==> src/rtl/bru_pkg.sv <==
// bru_pkg: shared types and constants for the branch resolve unit.
//   pred_meta_t : BTB prediction metadata carried alongside an instruction
//   btb_upd_t   : BTB update write payload
//   PC_INC      : sequential PC increment
//   pc_inc()    : modulo-2^32 sequential next PC
package bru_pkg;

    localparam int unsigned PC_W = 32;
    localparam logic [PC_W-1:0] PC_INC = PC_W'(4);

    // Per-instruction prediction metadata; pred_taken = btb_hit & btb_br at fetch.
    typedef struct packed {
        logic            valid;
        logic            hit;
        logic            pred_taken;
        logic [PC_W-1:0] pc;
        logic [PC_W-1:0] pred_target;
    } pred_meta_t;

    // BTB update write payload.
    typedef struct packed {
        logic            write;
        logic            br;
        logic [PC_W-1:0] pc;
        logic [PC_W-1:0] target;
    } btb_upd_t;

    // Sequential successor; wraps 0xFFFF_FFFC -> 0x0000_0000.
    function automatic logic [PC_W-1:0] pc_inc(input logic [PC_W-1:0] pc);
        return pc + PC_INC;
    endfunction

endpackage

==> src/rtl/bru_meta_pipe.sv <==
// bru_meta_pipe: IF -> ID -> EX prediction metadata pipeline.
//   clk, rst    : clock, asynchronous active-high reset
//   if_meta     : metadata captured at fetch
//   id_stall    : hold the IF/ID register (EX receives a bubble)
//   ex_stall    : hold the ID/EX register (also holds IF/ID)
//   flush       : invalidate ID and EX on the next edge, overriding stalls
//   ex_meta     : metadata of the instruction currently in EX
module bru_meta_pipe
    import bru_pkg::*;
(
    input  logic       clk,
    input  logic       rst,
    input  pred_meta_t if_meta,
    input  logic       id_stall,
    input  logic       ex_stall,
    input  logic       flush,
    output pred_meta_t ex_meta
);

    pred_meta_t id_q;
    pred_meta_t id_d;
    pred_meta_t ex_q;
    pred_meta_t ex_d;

    // Stage advance: flush kills both stages; ex_stall freezes both;
    // id_stall alone freezes ID and sends a bubble into EX.
    always_comb begin
        id_d = id_q;
        ex_d = ex_q;
        if (flush) begin
            id_d.valid = 1'b0;
            ex_d.valid = 1'b0;
        end else begin
            if (!(id_stall || ex_stall)) begin
                id_d = if_meta;
            end
            if (!ex_stall) begin
                ex_d = id_q;
                if (id_stall) begin
                    ex_d.valid = 1'b0;
                end
            end
        end
    end

    // Metadata registers.
    always_ff @(posedge clk or posedge rst) begin
        if (rst) begin
            id_q <= '0;
            ex_q <= '0;
        end else begin
            id_q <= id_d;
            ex_q <= ex_d;
        end
    end

    assign ex_meta = ex_q;

endmodule

==> src/rtl/branch_resolve_unit.sv <==
// branch_resolve_unit: carries each fetch's BTB prediction to EX, compares it
// with the actual branch outcome, raises flush/redirect on mispredict and
// issues the BTB update write one cycle after resolution.
//   clk, rst                 : clock, asynchronous active-high reset
//   if_valid/if_pc           : fetch slot
//   if_btb_hit/if_btb_br     : BTB lookup result for if_pc
//   if_pred_target           : BTB predicted target
//   id_stall, ex_stall       : pipeline holds
//   ex_is_branch/ex_taken    : actual EX outcome (jumps drive ex_taken=1)
//   ex_target                : actual computed target
//   flush, redirect_pc       : combinational mispredict recovery
//   btb_write/btb_br/
//   btb_pc_wr/
//   btb_pc_predict_wr        : registered BTB update
//   cnt_branch/cnt_mispredict: saturating performance counters
// Build option: define BRU_PERF_CNT_EN to include the performance counters;
// otherwise both counter ports are tied to zero.
module branch_resolve_unit
    import bru_pkg::*;
#(
    parameter int unsigned CNT_WIDTH = 32
) (
    input  logic                 clk,
    input  logic                 rst,
    input  logic                 if_valid,
    input  logic [PC_W-1:0]      if_pc,
    input  logic                 if_btb_hit,
    input  logic                 if_btb_br,
    input  logic [PC_W-1:0]      if_pred_target,
    input  logic                 id_stall,
    input  logic                 ex_stall,
    input  logic                 ex_is_branch,
    input  logic                 ex_taken,
    input  logic [PC_W-1:0]      ex_target,
    output logic                 flush,
    output logic [PC_W-1:0]      redirect_pc,
    output logic                 btb_write,
    output logic                 btb_br,
    output logic [PC_W-1:0]      btb_pc_wr,
    output logic [PC_W-1:0]      btb_pc_predict_wr,
    output logic [CNT_WIDTH-1:0] cnt_branch,
    output logic [CNT_WIDTH-1:0] cnt_mispredict
);

    pred_meta_t      if_meta_c;
    pred_meta_t      ex_meta;
    logic            resolve_c;
    logic            mispredict_c;
    logic [PC_W-1:0] redirect_c;
    logic [PC_W-1:0] ex_pc_seq_c;
    btb_upd_t        upd_d;
    btb_upd_t        upd_q;

    // Fetch-side metadata capture.
    always_comb begin
        if_meta_c             = '0;
        if_meta_c.valid       = if_valid;
        if_meta_c.hit         = if_btb_hit;
        if_meta_c.pred_taken  = if_btb_hit & if_btb_br;
        if_meta_c.pc          = if_pc;
        if_meta_c.pred_target = if_pred_target;
    end

    bru_meta_pipe u_meta_pipe (
        .clk      (clk),
        .rst      (rst),
        .if_meta  (if_meta_c),
        .id_stall (id_stall),
        .ex_stall (ex_stall),
        .flush    (mispredict_c),
        .ex_meta  (ex_meta)
    );

    assign resolve_c   = ex_meta.valid & ~ex_stall;
    assign ex_pc_seq_c = pc_inc(ex_meta.pc);

    // Resolve: mispredict detection, redirect target and BTB update request.
    // Update fields hold their last written value when no write is scheduled.
    always_comb begin
        mispredict_c = 1'b0;
        redirect_c   = '0;
        upd_d        = upd_q;
        upd_d.write  = 1'b0;
        if (resolve_c) begin
            if (ex_is_branch) begin
                if (ex_taken) begin
                    mispredict_c = ~(ex_meta.pred_taken &&
                                     (ex_meta.pred_target == ex_target));
                    redirect_c   = ex_target;
                    upd_d.write  = 1'b1;
                    upd_d.br     = 1'b1;
                    upd_d.pc     = ex_meta.pc;
                    upd_d.target = ex_target;
                end else begin
                    mispredict_c = ex_meta.pred_taken;
                    redirect_c   = ex_pc_seq_c;
                    // A not-taken branch that missed stays out of the table.
                    if (ex_meta.hit) begin
                        upd_d.write  = 1'b1;
                        upd_d.br     = 1'b0;
                        upd_d.pc     = ex_meta.pc;
                        upd_d.target = ex_target;
                    end
                end
            end else begin
                // Non-branch that aliased onto a taken BTB entry.
                mispredict_c = ex_meta.pred_taken;
                redirect_c   = ex_pc_seq_c;
                if (ex_meta.pred_taken) begin
                    upd_d.write  = 1'b1;
                    upd_d.br     = 1'b0;
                    upd_d.pc     = ex_meta.pc;
                    upd_d.target = ex_pc_seq_c;
                end
            end
        end
    end

    // BTB update register; reset drops any pending write immediately.
    always_ff @(posedge clk or posedge rst) begin
        if (rst) begin
            upd_q <= '0;
        end else begin
            upd_q <= upd_d;
        end
    end

    assign flush             = mispredict_c;
    assign redirect_pc       = mispredict_c ? redirect_c : '0;
    assign btb_write         = upd_q.write;
    assign btb_br            = upd_q.br;
    assign btb_pc_wr         = upd_q.pc;
    assign btb_pc_predict_wr = upd_q.target;

`ifdef BRU_PERF_CNT_EN
    logic [CNT_WIDTH-1:0] cnt_branch_q;
    logic [CNT_WIDTH-1:0] cnt_branch_d;
    logic [CNT_WIDTH-1:0] cnt_mispredict_q;
    logic [CNT_WIDTH-1:0] cnt_mispredict_d;

    // Saturating event counters.
    always_comb begin
        cnt_branch_d     = cnt_branch_q;
        cnt_mispredict_d = cnt_mispredict_q;
        if (resolve_c && ex_is_branch && (cnt_branch_q != '1)) begin
            cnt_branch_d = cnt_branch_q + CNT_WIDTH'(1);
        end
        if (mispredict_c && (cnt_mispredict_q != '1)) begin
            cnt_mispredict_d = cnt_mispredict_q + CNT_WIDTH'(1);
        end
    end

    always_ff @(posedge clk or posedge rst) begin
        if (rst) begin
            cnt_branch_q     <= '0;
            cnt_mispredict_q <= '0;
        end else begin
            cnt_branch_q     <= cnt_branch_d;
            cnt_mispredict_q <= cnt_mispredict_d;
        end
    end

    assign cnt_branch     = cnt_branch_q;
    assign cnt_mispredict = cnt_mispredict_q;
`else
    assign cnt_branch     = '0;
    assign cnt_mispredict = '0;
`endif

endmodule

==> config.mk <==
export PLATFORM = ihp-sg13g2
export DESIGN_NAME = branch_resolve_unit
export DESIGN_NICKNAME = d
export VERILOG_FILES = /design/src/rtl/bru_pkg.sv /design/src/rtl/bru_meta_pipe.sv /design/src/rtl/branch_resolve_unit.sv
export SDC_FILE = /design/constraint.sdc
export NUM_CORES = 1
export LEC_CHECK = 0
export ABC_AREA = 1
export BUFFER_PORTS_ARGS = -buffer_cell sg13g2_buf_2
export CORE_MARGIN = 18
export CORE_UTILIZATION = 43
export CTS_BUF_LIST = sg13g2_buf_16
export DETAILED_ROUTE_END_ITERATION = 16
export PLACE_DENSITY_LB_ADDON = 0.15
export SLEW_MARGIN = 15
export SYNTH_ARGS = -nofsm -noshare
export SYNTH_HDL_FRONTEND = slang
export SYNTH_SLANG_ARGS = --single-unit
export TNS_END_PERCENT = 10
==> constraint.sdc <==
create_clock -name clk -period 8.9 [get_ports clk]
set_clock_uncertainty 0.15 [all_clocks]
set_input_delay 1.78 -clock clk [delete_from_list [all_inputs] [get_ports clk]]
set_output_delay 1.78 -clock clk [all_outputs]
set_load 0.05 [all_outputs]
---- Yosys cells after proc, flatten, opt, wreduce, memory -nomap -nowiden ----
Index checks and enable logic that the tools add are counted.
storage, ports and cells
  input bits .............................. 105
  bits in registers ....................... 200
  output and inout port bits .............. 163
cells by class
  bitwise gates (word level) .............. 6
  reduce and logical (&&, ||, !) cells .... 6
  add/sub/neg operators ................... 1
  mux-type cells .......................... 17
  equal/unequal tests ..................... 4
operators by type and width
  cell                                                              number
  66-bit 2-to-1 mux                                                 5
  67-bit 2-to-1 mux                                                 2
  32-bit 2-to-1 mux                                                 4
  32-bit by 3-bit adder with 32-bit output (second input constant)  1
  32-bit equality test                                              1
  1-bit 2-to-1 mux                                                  6
  1-bit NOT                                                         4
  2-bit AND reduction                                               2
  3-bit by 1-bit != test with 1-bit output (second input constant)  1
  3-bit AND reduction                                               1
  1-bit AND                                                         2
  2-bit by 1-bit != test with 1-bit output (second input constant)  1
  2-bit != test (second input constant)                             1
  2-bit nonzero test                                                1
  1-bit logical AND                                                 1
  1-bit logical OR                                                  1

---- Longest topological paths before layout ----
Gate-level depths: netlist of the first run.
  depth in word-level cells ............... 8
  depth in mapped cells ................... 16
  gate-level depth less buffers ........... 14

---- Modules after synthesis ----
A second synthesis of the first run with hierarchy kept.
second synthesis, totals
  cell total of the unflattened synthesis .. 1,177
  area total of the unflattened synthesis .. 17,792.5 µm²
by module, submodules not included
  module               area an instance (µm²)  times used  cells each
  bru_meta_pipe        9,941.1                 1           578
  branch_resolve_unit  7,851.4                 1           599

---- Least setup slack after synthesis of the first run ----
No wires, ideal clock.
  path kind ............................... input to output
  start point ............................. input ex_target[0]
  end point ............................... output redirect_pc[30]
  arrival ................................. 3.034 ns
  stages .................................. 12
  slack ................................... 3.936 ns
  cell sequence ........................... inv_1 -> nor2_1 -> nor4_1 -> nand4_1 -> nor4_1 -> nand3_1 -> nand2_1 -> buf_1 -> inv_1 -> buf_1 -> o21ai_1 -> a21oi_1
on the way
  longest elaborated chain between the ends .. 7
ends and longest elaborated chain
  what                  line                        text
  start: declaration    branch_resolve_unit.sv:34   input logic [PC_W-1:0] ex_target,
  32-bit equality test  branch_resolve_unit.sv:88   (ex_meta.pred_target == ex_target));
  1-bit logical AND     branch_resolve_unit.sv:87   mispredict_c = ~(ex_meta.pred_taken &&
  1-bit NOT             branch_resolve_unit.sv:87
  1-bit 2-to-1 mux      branch_resolve_unit.sv:86   if (ex_taken) begin
  1-bit 2-to-1 mux      branch_resolve_unit.sv:85   if (ex_is_branch) begin
  1-bit 2-to-1 mux      branch_resolve_unit.sv:84   if (resolve_c) begin
  net flush             branch_resolve_unit.sv:35   output logic flush,
  32-bit 2-to-1 mux     branch_resolve_unit.sv:129  assign redirect_pc = mispredict_c ? redirect_c : '0;
  end: declaration      branch_resolve_unit.sv:36   output logic [PC_W-1:0] redirect_pc,
The timed path passes the listed nets, and every way through them passes these cells.

---- Final worst setup path of the first run ----
  start point ............................. input ex_target[8]
  end point ............................... output redirect_pc[9]
on the way
  longest elaborated chain between the ends .. 7
ends and longest elaborated chain
  what                  line
  32-bit equality test  branch_resolve_unit.sv:88
  1-bit logical AND     branch_resolve_unit.sv:87
  1-bit NOT             branch_resolve_unit.sv:87
  1-bit 2-to-1 mux      branch_resolve_unit.sv:86
  1-bit 2-to-1 mux      branch_resolve_unit.sv:85
  1-bit 2-to-1 mux      branch_resolve_unit.sv:84
  32-bit 2-to-1 mux     branch_resolve_unit.sv:129
No other way between the ends.

==> tab_implementation.tex, run 1 <==
\begin{tabular}{lr}
\hline
Metric & Value \\
\hline
\multicolumn{2}{l}{\textbf{Clocking}} \\
Number of buffers inserted during clock tree synthesis & between 40 and 50 \\
Clock insertion delay at the later pin of the skew report & $\sim$0.29 ns \\
Sinks on the clock net & 200 \\
Register clock-pin slew on the reported worst setup and hold paths & around 0.02 ns \\
Post-CTS setup buffer count & 0 \\
Number of buffers on the longest clock path & 3 \\
Cell chosen for the clock root & sg13g2\_buf\_16 \\
Quantity of gates resized following cts & 0 \\
Count of hold buffers inserted by post-cts repair & 0 \\
CTS tree & done \\
Count of H-tree levels built during CTS & 5 \\
\multicolumn{2}{l}{\textbf{Worst hold path}} \\
Worst min path class & register to register \\
\multicolumn{2}{l}{\textbf{Placed design}} \\
Final RePlAce weighted congestion & about 0.55 \\
Count of buffers from port buffering & a little over 200 \\
HPWL after detailed placement & 33.94 mm \\
Post-Place Cells & between 1,000 and 1,500 \\
\multicolumn{2}{l}{\textbf{Timing}} \\
Number of max-slew violations in the final report & 0 \\
Tightest hold margin & about 0.13 ns \\
Number of max-fanout violations in the final report & 1 \\
Upper clock frequency limit & $\sim$180 MHz \\
Total negative slack & 0 ns \\
Clock period minus worst slack & 5.415 ns \\
Part of the cycle the worst path needs & 60.84\% \\
Final Hold Viols & 0 \\
Slew Limit Headroom & 83.20\% \\
Slew of the pin with the lowest slew margin & $\sim$0.42 ns \\
Unrepaired setup endpoints after global routing & false \\
Final setup fails & 0 \\
\multicolumn{2}{l}{\textbf{Drt}} \\
Post-route DRC & 0 \\
DR WL Metal3 & roughly 20 mm \\
First drt pass iteration count & 5 \\
Average wire length per cell after detail routing & just over 30 microns \\
Via density & 5.765 \\
Metal4 Wirelength & slightly below 700 microns \\
Detailed-route via count & 7,713 \\
WL final & slightly above 40 mm \\
Routed Antenna Nets & 0 \\
Number of DRC violations after detailed-routing iteration 0 & 320 \\
Wire length on Metal2 & 20.35 mm \\
\multicolumn{2}{l}{\textbf{Final layout}} \\
Fraction of layout instances using a drive strength above 1 & between 10\% and 20\% \\
Count of antenna diodes in the layout & 0 \\
Count of filler cells inserted in the layout & roughly 2,200 \\
Area added between synthesis and finish & 25.85\% \\
Non-Filler Instances & about 1,300 \\
Highest-count cells in the layout ignoring fill and taps & sg13g2\_buf\_2, sg13g2\_dfrbpq\_1, sg13g2\_nand2\_1 \\
NumNets Final & roughly 1,400 \\
Most common cell after layout, fill and taps aside & sg13g2\_buf\_2 \\
\multicolumn{2}{l}{\textbf{Die}} \\
Starting density of the core & between 40 and 50\% \\
Tapcell Cnt & 0 \\
Die H & 235.9 microns \\
Core box area & slightly below 40,000 sq um \\
Num rows & 52 \\
Overall die area & roughly 56,000 sq um \\
Boundary pin count & 268 \\
Die Wd & about 240 microns \\
\multicolumn{2}{l}{\textbf{Power and ir drop}} \\
Logic pwr share & between 10\% and 20\% \\
Power density of the placed cells & roughly 150 nW/um\^{}2 \\
Int Power & roughly 2.5 mW \\
Clock network power share & 34.0\% \\
Sw Ratio & 24.75\% \\
Pleak & approximately 1200 nW \\
Share of total power in sequential cells & between 40\% and 50\% \\
Max VDD drop & 1.888 mV \\
Switching power of the nets & between 0.8 and 0.9 mW \\
\multicolumn{2}{l}{\textbf{Global route}} \\
Antenna violations before repair & 0 \\
GR Overflow Total & 0 \\
First-pass GRT wire length & between 60 and 70 mm \\
Largest net degree at the start of global routing & 17 \\
Number of global-route vias before repair & roughly 8,100 \\
Total routing usage reported by global routing & between 9 and 10\% \\
\multicolumn{2}{l}{\textbf{Yosys}} \\
Top post-synthesis cells by area & sg13g2\_dfrbpq\_1, sg13g2\_mux2\_1, sg13g2\_o21ai\_1 \\
Library cell occupying the most area in the post-synthesis netlist & sg13g2\_dfrbpq\_1 \\
Post-synth top area share & between 50\% and 60\% \\
Avg Synthesized Cell Area & between 15 and 20 sq um \\
Share of the yosys chip area belonging to registers & a little under three fifths \\
Synth Register Bits & 200 \\
Area of the mapped netlist & about 17,000 sq um \\
Yosys cell types & 24 \\
Number of warnings reported in the yosys synthesis log & 1 \\
Synthesized instance count & between 1,000 and 1,500 \\
\multicolumn{2}{l}{\textbf{Outcome}} \\
Result of the run & finished with violations \\
Violations in the final reports & fanout limit \\
\multicolumn{2}{l}{\textbf{Worst setup path}} \\
Largest stage delay on the critical path & about 0.24 ns \\
Sum of buffers and inverters on the critical path & 5 \\
Worst path required time & 6.97 ns \\
Master of the slowest instance on the critical path & sg13g2\_nor4\_1 \\
Peak fanout along the critical path & 8 \\
WP data arrival & between 3 and 4 ns \\
List of cells traversed by the critical path & buf\_2, inv\_1, nor2\_1, nor4\_1, nand4\_1, nor4\_1, nand3\_1, nand2\_1, inv\_1, buf\_1, o21ai\_1, a21oi\_1, buf\_2 \\
Endpoint kind of the worst setup timing path & primary output \\
Startpoint Class & primary input \\
Largest delay share family, worst path & simple AND/OR/NAND/NOR gates \\
Type of the worst setup path & primary input to primary output \\
\multicolumn{2}{l}{\textbf{Run}} \\
Max-cap check violation count & 0 \\
\hline
\end{tabular}
[cells in the mapped netlist]
library cell and instances:
sg13g2_dfrbpq_1 200, sg13g2_nand2_1 137, sg13g2_buf_1 118, sg13g2_o21ai_1 116, sg13g2_inv_1 93, sg13g2_nor2_1 88
sg13g2_a21oi_1 63, sg13g2_mux2_1 59, sg13g2_a22oi_1 35, sg13g2_nor3_1 24, sg13g2_xnor2_1 21, sg13g2_nand3_1 20
sg13g2_nand4_1 13, sg13g2_nand2b_1 9, sg13g2_nor2b_1 7, sg13g2_nor4_1 6, sg13g2_nor3_2 5, sg13g2_inv_2 4
sg13g2_nand2_2 3, sg13g2_xor2_1 3, sg13g2_and2_1 2, sg13g2_buf_4 2, sg13g2_a21oi_2 1, sg13g2_tielo 1
[area by class of cell]
| cell class | instances | area [sq um] | share of cell area [%] |
|---|---|---|---|
| tie | 64 | 464.5 | 2.148 |
| sequential | 200 | 9798 | 45.31 |
| multi-input combinational | 612 | 5955 | 27.54 |
| timing repair buffer | 308 | 2604 | 12.04 |
| clock inverter | 8 | 43.55 | 0.2014 |
| clock buffer | 49 | 2223 | 10.28 |
| inverter | 97 | 535.2 | 2.475 |
[power by group through the flow]
| stage | sequential [mW] | clock (mW) | combinational [mW] |
|---|---|---|---|
| after floorplan | 1.77 | 0 | 0.222 |
| after global placement | 1.58 | 0 | 0.598 |
| after detailed placement | 1.58 | 0 | 0.600 |
| after CTS | 1.58 | 1.13 | 0.602 |
| after global routing | 1.59 | 1.16 | 0.643 |
| final | 1.57 | 1.12 | 0.596 |
[routing by layer]
layer | track usage, % | part of all wire, %
Metal2 | 21.95 | 49
Metal4 | 0 | 1.7
Metal3 | 17.30 | 49
Metal5 | 0 | 0
[state kept, by name (all words and copies together) (netlist names)]
signal / count
btb_br: 1
u_meta_pipe.ex_meta: 67
btb_pc_predict_wr: 32
btb_write: 1
btb_pc_wr: 32
u_meta_pipe.id_q: 67
[worst min-delay path: cells and delay by family (launching register included)]
family	cells	cell delay, ns
DFF	1	0.17
and+or+nand+nor	1	0.04
AOI/OAI and AO/OA	1	0.04
[cell families (layout without fill, tap and decap cells)]
family / count (synthesis) / count (layout) / share of synthesized area [%]
xor+xnor: 24 / 24 / 2.028
mux: 59 / 59 / 6.231
compound gates: 215 / 215 / 11.75
flops: 200 / 200 / 57.03
buf+inv: 217 / 462 / 8.270
other cells: 1 / 64 / 0.04225
simple gates: 314 / 314 / 14.65
[stage by stage]
stage / cell area (sq um) / total power [mW] / setup slack (ns) / util [%]
after global routing: 21620 / 3.401 / 3.087 / 55.22
after detailed placement: 19360 / 2.183 / 3.534 / 49.43
after CTS: 21620 / 3.304 / 3.525 / 55.22
final: 21620 / 3.289 / 3.485 / 55.22
after floorplan: 17640 / 1.992 / 3.372 / -
after global placement: 19360 / 2.180 / 3.550 / 49.43
[final timing paths]
check                                       start                endpoint  slack (ns)  cells after the start
setup / recovery                     ex_target[8]          redirect_pc[9]        3.49                     13
hold / removal                      btb_pc_wr[18]           btb_pc_wr[18]        0.13                      2
setup reg to reg           u_meta_pipe.ex_meta[8]    u_meta_pipe.id_q[34]        5.56                     14
hold reg to reg                     btb_pc_wr[18]           btb_pc_wr[18]        0.13                      2
max in group asynchronous                     rst  u_meta_pipe.ex_meta[1]        5.36                      8
min in group asynchronous                     rst    u_meta_pipe.id_q[52]        1.73                      2
No activity file was read; power rests on OpenSTA's default activity.
==> run 2, diff against run 1 <==
- clock period: 8.9 -> 4.65 ns (I/O delays scaled with it)
==> run 2 against run 1 <==
The run still ends with fanout limit unresolved. Flip-flop and latch count unchanged. First-iteration DRC count rose by 21%. Cell count increased by 0.60%. Via count barely moved. Routed wire length down 0.53%. Non-clock buffer count grew 8. Hold slack got worse by 0.0012 ns. Combinational power rose by 91%. Utilization grew 0.19 points. Register-to-register slack lost 3.8 ns. Sequential share of layout area down 0.15 points. Critical path type is now register to primary output. Highest routed layer unchanged.
==> tab_implementation.tex, run 2 (same netlist as run 1, synthesis figures left out) <==
\begin{tabular}{lr}
\hline
Metric & Value \\
\hline
\multicolumn{2}{l}{\textbf{Outcome}} \\
Result of the run & finished with violations (unchanged) \\
Violations in the final reports & fanout limit (unchanged) \\
\multicolumn{2}{l}{\textbf{Drt}} \\
Metal4 Wirelength & 886 microns (was 683 microns) \\
DR WL Metal3 & 20.28 mm (was 20.30 mm) \\
Detailed-route via count & 7,719 (was 7,713) \\
Average wire length per cell after detail routing & 30.54 microns (was 30.89 microns) \\
Routed Antenna Nets & 0 (unchanged) \\
Via density & 5.735 (was 5.765) \\
First drt pass iteration count & 5 (unchanged) \\
Wire length on Metal2 & 19.94 mm (was 20.35 mm) \\
Number of DRC violations after detailed-routing iteration 0 & 388 (was 320) \\
Post-route DRC & 0 (unchanged) \\
WL final & 41.11 mm (was 41.33 mm) \\
\multicolumn{2}{l}{\textbf{Final layout}} \\
Non-Filler Instances & 1,346 (was 1,338) \\
Fraction of layout instances using a drive strength above 1 & 20.06\% (was 19.81\%) \\
Highest-count cells in the layout ignoring fill and taps & sg13g2\_buf\_2, sg13g2\_dfrbpq\_1, sg13g2\_nand2\_1 (unchanged) \\
Area added between synthesis and finish & 26.28\% (was 25.85\%) \\
NumNets Final & 1,445 (was 1,437) \\
Count of antenna diodes in the layout & 0 (unchanged) \\
Most common cell after layout, fill and taps aside & sg13g2\_buf\_2 (unchanged) \\
End-of-flow core utilization & 55.41\% (was 55.22\%) \\
\multicolumn{2}{l}{\textbf{Timing}} \\
Slew of the pin with the lowest slew margin & 0.4851 ns (was 0.4211 ns) \\
Number of max-fanout violations in the final report & 1 (unchanged) \\
Clock period minus worst slack & between 4 and 5 ns \\
Upper clock frequency limit & 236.2 MHz \\
Number of max-slew violations in the final report & 0 (unchanged) \\
Unrepaired setup endpoints after global routing & false (unchanged) \\
Final Hold Viols & 0 (unchanged) \\
Final setup fails & 0 (unchanged) \\
Total negative slack & 0 ns (unchanged) \\
Tightest hold margin & 0.1314 ns (was 0.1326 ns) \\
Slew Limit Headroom & 80.65\% (was 83.20\%) \\
Part of the cycle the worst path needs & between 90 and 100\% \\
\multicolumn{2}{l}{\textbf{Global route}} \\
Antenna violations before repair & 0 (unchanged) \\
Largest net degree at the start of global routing & 17 (unchanged) \\
First-pass GRT wire length & 59.50 mm (was 60.09 mm) \\
Total routing usage reported by global routing & 9.580\% (was 9.712\%) \\
GR Overflow Total & 0 (unchanged) \\
Number of global-route vias before repair & 8,001 (was 8,137) \\
\multicolumn{2}{l}{\textbf{Worst hold path}} \\
Hold Crit Endpoint & btb\_pc\_predict\_wr[13] (was btb\_pc\_wr[18]) \\
Hold\_sp & btb\_pc\_predict\_wr[13] (was btb\_pc\_wr[18]) \\
Worst min path class & register to register (unchanged) \\
Hold Path Stages & 2 (unchanged) \\
\multicolumn{2}{l}{\textbf{Die}} \\
Num rows & 52 (unchanged) \\
Starting density of the core & 43.88\% (unchanged) \\
Tapcell Cnt & 0 (unchanged) \\
Die H & 235.9 microns (unchanged) \\
Overall die area & 55,640 sq um (unchanged) \\
Core box area & 39,150 sq um (unchanged) \\
Boundary pin count & 268 (unchanged) \\
Die Wd & 235.9 microns (unchanged) \\
\multicolumn{2}{l}{\textbf{Power and ir drop}} \\
Power density of the placed cells & 290.3 nW/um\^{}2 (was 152.1 nW/um\^{}2) \\
Power Total & 6.299 mW (was 3.289 mW) \\
Max VDD drop & 9.486 mV (was 1.888 mV) \\
Logic pwr share & 18.1\% (about the same) \\
Clock network power share & 34.1\% (was 34.0\%) \\
Share of total power in sequential cells & 47.8\% (was 47.9\%) \\
Sw Ratio & 24.79\% (was 24.75\%) \\
Switching power of the nets & 1.561 mW (was 0.8139 mW) \\
Pleak & 1238 nW (about the same) \\
Int Power & 4.736 mW (was 2.474 mW) \\
\multicolumn{2}{l}{\textbf{Run}} \\
Max-cap check violation count & 0 (unchanged) \\
\multicolumn{2}{l}{\textbf{Worst setup path}} \\
Largest stage delay on the critical path & 0.30 ns (was 0.24 ns) \\
List of cells traversed by the critical path & nand2\_2, nor3\_2, nand4\_1, nor3\_2, nand4\_1, nor3\_2, nand4\_1, buf\_4, nor3\_2, nand4\_1, nor3\_2, nand3\_1, nand2\_2, nand2\_1, a21oi\_1, buf\_2 (was buf\_2, inv\_1, nor2\_1, nor4\_1, nand4\_1, nor4\_1, nand3\_1, nand2\_1, inv\_1, buf\_1, o21ai\_1, a21oi\_1, buf\_2) \\
WP data arrival & 3.15 ns (was 3.48 ns) \\
Master of the slowest instance on the critical path & sg13g2\_nand4\_1 (was sg13g2\_nor4\_1) \\
Number of cells on the critical path & 16 (was 13) \\
Type of the worst setup path & register to primary output (was primary input to primary output) \\
R2R Setup Slk & 1.76 ns (was 5.56 ns) \\
Peak fanout along the critical path & 4 (was 8) \\
Startpoint Class & register (was primary input) \\
Worst path required time & 3.57 ns (was 6.97 ns) \\
Sum of buffers and inverters on the critical path & 2 (was 5) \\
Endpoint kind of the worst setup timing path & primary output (unchanged) \\
Critical Path Most Common Cell & sg13g2\_nor3\_2 \\
Largest delay share family, worst path & simple AND/OR/NAND/NOR gates (unchanged) \\
Worst R2R End & u\_meta\_pipe.id\_q[2] (was u\_meta\_pipe.id\_q[34]) \\
Worst flop-to-flop path startpoint & u\_meta\_pipe.ex\_meta[8] (unchanged) \\
Count of cells along the worst register-to-register path & 13 (was 14) \\
\multicolumn{2}{l}{\textbf{Clocking}} \\
Sinks on the clock net & 200 (unchanged) \\
Number of buffers inserted during clock tree synthesis & 49 (unchanged) \\
Count of hold buffers inserted by post-cts repair & 0 (unchanged) \\
Clock insertion delay at the later pin of the skew report & 0.29 ns (about the same) \\
Count of H-tree levels built during CTS & 5 (unchanged) \\
Register clock-pin slew on the reported worst setup and hold paths & 0.02 ns (about the same) \\
Post-CTS setup buffer count & 0 (unchanged) \\
Quantity of gates resized following cts & 0 (unchanged) \\
Cell chosen for the clock root & sg13g2\_buf\_16 (unchanged) \\
Number of buffers on the longest clock path & 3 (unchanged) \\
CTS tree & done (unchanged) \\
\multicolumn{2}{l}{\textbf{Placed design}} \\
Final RePlAce weighted congestion & 0.5346 (was 0.5453) \\
Count of buffers from port buffering & 203 (unchanged) \\
HPWL after detailed placement & 33.41 mm (was 33.94 mm) \\
Post-Place Cells & 1,286 (was 1,281) \\
\hline
\end{tabular}
==> run 2: routing by layer <==
layer / vias up / global-route usage, % / part of all wire (%)
Metal5: - / 0 / 0
Metal1: 4060 / - / -
Metal2: 3537 / 21.44 / 49
Metal3: 122 / 17.23 / 49
Metal4: 0 / 0 / 2.2
==> run 2: through the flow <==
stage          worst slack (ns)  instance area [sq um]
6_report                 0.4171                  21690
5_1_grt                  0.1138                  21690
4_1_cts                  0.2180                  21670
3_5_place_dp             0.5745                  19400
3_3_place_gp             0.7325                  19400
2_1_floorplan             1.124                  17640
==> run 2: cell type report <==
| class | instances | area [sq um] |
|---|---|---|
| clock buffers | 49 | 2223 |
| clock inverters | 8 | 43.55 |
| fillers | 2156 | 17460 |
| inverters | 97 | 537.1 |
| multi-input cells | 612 | 5955 |
| flip-flops and latches | 200 | 9798 |
| tie cells | 64 | 464.5 |
| repair buffers | 316 | 2674 |
==> run 2: worst min-delay path, cell delays in order, from the launching register on <==
cell and delay (ns):
sg13g2_dfrbpq_1 0.17, sg13g2_nand2_1 0.04, sg13g2_o21ai_1 0.04
==> run 2: worst max-delay path by stage <==
stage	endpoint	startpoint	slack [ns]
after global placement	redirect_pc[30]	u_meta_pipe.ex_meta[35]	0.73
after global routing	redirect_pc[30]	u_meta_pipe.ex_meta[35]	0.11
final	redirect_pc[30]	u_meta_pipe.ex_meta[34]	0.42
after floorplan	redirect_pc[28]	u_meta_pipe.ex_meta[35]	1.12
after CTS	redirect_pc[30]	u_meta_pipe.ex_meta[35]	0.22
after detailed placement	redirect_pc[30]	u_meta_pipe.ex_meta[35]	0.57
==> run 2: power groups by stage <==
stage          sequential (mW)  clock [mW]  combinational (mW)
2_1_floorplan             3.37           0               0.424
3_3_place_gp              3.02           0                1.14
3_5_place_dp              3.03           0                1.15
4_1_cts                   3.01        2.15                1.15
5_1_grt                   3.05        2.23                1.23
6_report                  3.01        2.15                1.14
==> run 3, diff against run 2 <==
- CORE_MARGIN: 18 -> 20
- PLACE_DENSITY_LB_ADDON: 0.15 -> 0.3
==> run 3 against run 2 <==
The run still ends with fanout limit unresolved. Design area barely moved. Utilization fell by 0.12 points. Count of clock-buffer cells in the layout did not move. Combinational power barely moved. Fmax rose by 0.81%. Sequential power barely moved. Critical path depth did not move. Non-clock buffer count rose by 1. Clock power barely moved. Global-route usage fell by 0.15 points. Register-to-register slack barely moved. Hold slack barely moved. Largest power group unchanged.
==> tab_implementation.tex, run 3 (same netlist as run 1, synthesis figures left out) <==
\begin{tabular}{lr}
\hline
Metric & Value \\
\hline
\multicolumn{2}{l}{\textbf{Outcome}} \\
Result of the run & finished with violations (unchanged) \\
Violations in the final reports & fanout limit (unchanged) \\
\multicolumn{2}{l}{\textbf{Timing}} \\
Part of the cycle the worst path needs & 90.30\% (was 91.03\%) \\
Number of max-fanout violations in the final report & 1 (unchanged) \\
Unrepaired setup endpoints after global routing & false (unchanged) \\
Slew of the pin with the lowest slew margin & 0.3241 ns (was 0.4851 ns) \\
Final setup fails & 0 (unchanged) \\
Slew Limit Headroom & 87.07\% (was 80.65\%) \\
Total negative slack & 0 ns (unchanged) \\
Upper clock frequency limit & 238.2 MHz (was 236.2 MHz) \\
Clock period minus worst slack & 4.199 ns (was 4.233 ns) \\
Final Hold Viols & 0 (unchanged) \\
Number of max-slew violations in the final report & 0 (unchanged) \\
\multicolumn{2}{l}{\textbf{Drt}} \\
Average wire length per cell after detail routing & 31.04 microns (was 30.54 microns) \\
Number of DRC violations after detailed-routing iteration 0 & 359 (was 388) \\
Post-route DRC & 0 (unchanged) \\
Routed Antenna Nets & 0 (unchanged) \\
First drt pass iteration count & 4 (was 5) \\
WL final & 41.81 mm (was 41.11 mm) \\
Metal4 Wirelength & 841 microns (was 886 microns) \\
Wire length on Metal2 & 21.43 mm (was 19.94 mm) \\
Detailed-route via count & 7,740 (was 7,719) \\
DR WL Metal3 & 19.53 mm (was 20.28 mm) \\
Via density & 5.746 (was 5.735) \\
\multicolumn{2}{l}{\textbf{Final layout}} \\
Most common cell after layout, fill and taps aside & sg13g2\_buf\_2 (unchanged) \\
Count of filler cells inserted in the layout & 2,142 (was 2,156) \\
NumNets Final & 1,446 (was 1,445) \\
Highest-count cells in the layout ignoring fill and taps & sg13g2\_buf\_2, sg13g2\_dfrbpq\_1, sg13g2\_nand2\_1 (unchanged) \\
Count of antenna diodes in the layout & 0 (unchanged) \\
Area added between synthesis and finish & 26.30\% (was 26.28\%) \\
Final cell area excluding filler cells & 21,700 sq um (was 21,690 sq um) \\
Fraction of layout instances using a drive strength above 1 & 19.90\% (was 20.06\%) \\
\multicolumn{2}{l}{\textbf{Global route}} \\
Number of global-route vias before repair & 8,076 (was 8,001) \\
First-pass GRT wire length & 60.73 mm (was 59.50 mm) \\
Total routing usage reported by global routing & 9.428\% (was 9.580\%) \\
Antenna violations before repair & 0 (unchanged) \\
Largest net degree at the start of global routing & 17 (unchanged) \\
GR Overflow Total & 0 (unchanged) \\
\multicolumn{2}{l}{\textbf{Clocking}} \\
Clock insertion delay at the later pin of the skew report & 0.29 ns (about the same) \\
Number of buffers inserted during clock tree synthesis & 49 (unchanged) \\
Number of buffers on the longest clock path & 3 (unchanged) \\
Sinks on the clock net & 200 (unchanged) \\
Count of H-tree levels built during CTS & 5 (unchanged) \\
Cell chosen for the clock root & sg13g2\_buf\_16 (unchanged) \\
Count of hold buffers inserted by post-cts repair & 0 (unchanged) \\
Quantity of gates resized following cts & 0 (unchanged) \\
Register clock-pin slew on the reported worst setup and hold paths & 0.02 ns (about the same) \\
CTS tree & done (unchanged) \\
\multicolumn{2}{l}{\textbf{Worst setup path}} \\
Worst flop-to-flop path startpoint & u\_meta\_pipe.ex\_meta[34] (was u\_meta\_pipe.ex\_meta[8]) \\
Master of the slowest instance on the critical path & sg13g2\_nand4\_1 (unchanged) \\
R2R Setup Slk & 1.76 ns (about the same) \\
List of cells traversed by the critical path & nand2\_2, nor3\_2, nand4\_1, nor3\_2, nand4\_1, nor3\_2, nand4\_1, buf\_4, nor3\_2, nand4\_1, nor3\_2, nand3\_1, nand2\_2, nand2\_1, a21oi\_1, buf\_2 (unchanged) \\
Peak fanout along the critical path & 4 (unchanged) \\
Largest delay share family, worst path & simple AND/OR/NAND/NOR gates (unchanged) \\
Sum of buffers and inverters on the critical path & 2 (unchanged) \\
Count of cells along the worst register-to-register path & 15 (was 13) \\
Critical Path Most Common Cell & sg13g2\_nor3\_2 (unchanged) \\
Startpoint Class & register (unchanged) \\
Type of the worst setup path & register to primary output (unchanged) \\
Worst R2R End & btb\_pc\_predict\_wr[30] (was u\_meta\_pipe.id\_q[2]) \\
Worst path required time & 3.57 ns (about the same) \\
Endpoint kind of the worst setup timing path & primary output (unchanged) \\
WP data arrival & 3.12 ns (was 3.15 ns) \\
Largest stage delay on the critical path & 0.29 ns (was 0.30 ns) \\
\multicolumn{2}{l}{\textbf{Placed design}} \\
Count of buffers from port buffering & 203 (unchanged) \\
Final RePlAce weighted congestion & 0.5476 (was 0.5346) \\
Post-Place Cell Area & 19,410 sq um (was 19,400 sq um) \\
HPWL after detailed placement & 34.19 mm (was 33.41 mm) \\
\multicolumn{2}{l}{\textbf{Worst hold path}} \\
Worst min path class & register to register (unchanged) \\
Hold\_sp & u\_meta\_pipe.id\_q[51] (was btb\_pc\_predict\_wr[13]) \\
Hold Crit Endpoint & u\_meta\_pipe.ex\_meta[51] (was btb\_pc\_predict\_wr[13]) \\
Hold Path Stages & 2 (unchanged) \\
\multicolumn{2}{l}{\textbf{Die}} \\
Die Wd & 239.9 microns (was 235.9 microns) \\
Core box area & 39,250 sq um (was 39,150 sq um) \\
Tapcell Cnt & 0 (unchanged) \\
Num rows & 52 (unchanged) \\
Overall die area & 57,540 sq um (was 55,640 sq um) \\
Boundary pin count & 268 (unchanged) \\
Die H & 239.9 microns (was 235.9 microns) \\
Starting density of the core & 43.77\% (was 43.88\%) \\
\multicolumn{2}{l}{\textbf{Power and ir drop}} \\
Power density of the placed cells & 290.6 nW/um\^{}2 (was 290.3 nW/um\^{}2) \\
Clock network power share & 34.0\% (was 34.1\%) \\
Pleak & 1243 nW (was 1238 nW) \\
Max VDD drop & 4.795 mV (was 9.486 mV) \\
Int Power & 4.736 mW (about the same) \\
Switching power of the nets & 1.568 mW (was 1.561 mW) \\
Share of total power in sequential cells & 47.8\% (about the same) \\
Logic pwr share & 18.2\% (was 18.1\%) \\
Power Total & 6.305 mW (was 6.299 mW) \\
Sw Ratio & 24.87\% (was 24.79\%) \\
\multicolumn{2}{l}{\textbf{Run}} \\
Max-cap check violation count & 0 (unchanged) \\
\hline
\end{tabular}
==> run 3: worst max path at each step <==
stage,startpoint,end,slack [ns],cells after the start
after detailed placement,u_meta_pipe.ex_meta[34],redirect_pc[30],0.61,15
final,u_meta_pipe.ex_meta[34],redirect_pc[30],0.45,16
after global routing,u_meta_pipe.ex_meta[34],redirect_pc[30],0.09,16
after global placement,u_meta_pipe.ex_meta[35],redirect_pc[30],0.74,15
after floorplan,u_meta_pipe.ex_meta[35],redirect_pc[28],1.12,15
after CTS,u_meta_pipe.ex_meta[34],redirect_pc[30],0.27,15
==> run 3: layout make-up <==
| type | instances | area, sq um | area share (%) |
|---|---|---|---|
| inverters | 97 | 537.1 | 2.475 |
| multi-input cells | 612 | 5955 | 27.44 |
| repair buffers | 317 | 2678 | 12.34 |
| clock buffers | 49 | 2223 | 10.24 |
| clock inverters | 8 | 43.55 | 0.2007 |
| flip-flops and latches | 200 | 9798 | 45.15 |
| tie cells | 64 | 464.5 | 2.141 |
==> run 3: per-stage QoR <==
step / worst slack, ns / utilization (%) / instances / hold WS [ns]
6_report: 0.4512 / 55.28 / 1347 / 0.1314
3_3_place_gp: 0.7379 / 49.45 / 1288 / 0.1237
4_1_cts: 0.2694 / 55.23 / 1345 / 0.1341
5_1_grt: 0.09356 / 55.28 / 1347 / 0.1456
3_5_place_dp: 0.6120 / 49.45 / 1288 / 0.1284
2_1_floorplan: 1.124 / - / 1093 / 0.1176
==> run 3: tightest hold or removal path: cells and delay by family, from the launching register on <==
family,cells,cell delay [ns]
DFF,1,0.17
AOI/OAI and AO/OA,1,0.04
and+or+nand+nor,1,0.04
==> run 3: what timing repair did <==
item                                    CTS  global route
endpoints found under the setup margin    0             1
hold endpoints to repair                  0             0
setup buffers                             0             2
==> run 3: power by group through the flow <==
stage / registers, mW / logic, mW / clock network [mW]
2_1_floorplan: 3.37 / 0.424 / 0
3_3_place_gp: 3.02 / 1.14 / 0
3_5_place_dp: 3.03 / 1.15 / 0
4_1_cts: 3.02 / 1.15 / 2.15
5_1_grt: 3.05 / 1.23 / 2.23
6_report: 3.01 / 1.15 / 2.14
==> run 3: metal layers <==
layer | global-route usage (%) | vias up | share of wire, %
Metal4 | 0.09799 | 0 | 2.0
Metal5 | 0 | - | 0
Metal3 | 15.99 | 124 | 47
Metal1 | - | 4066 | -
Metal2 | 22.27 | 3550 | 51
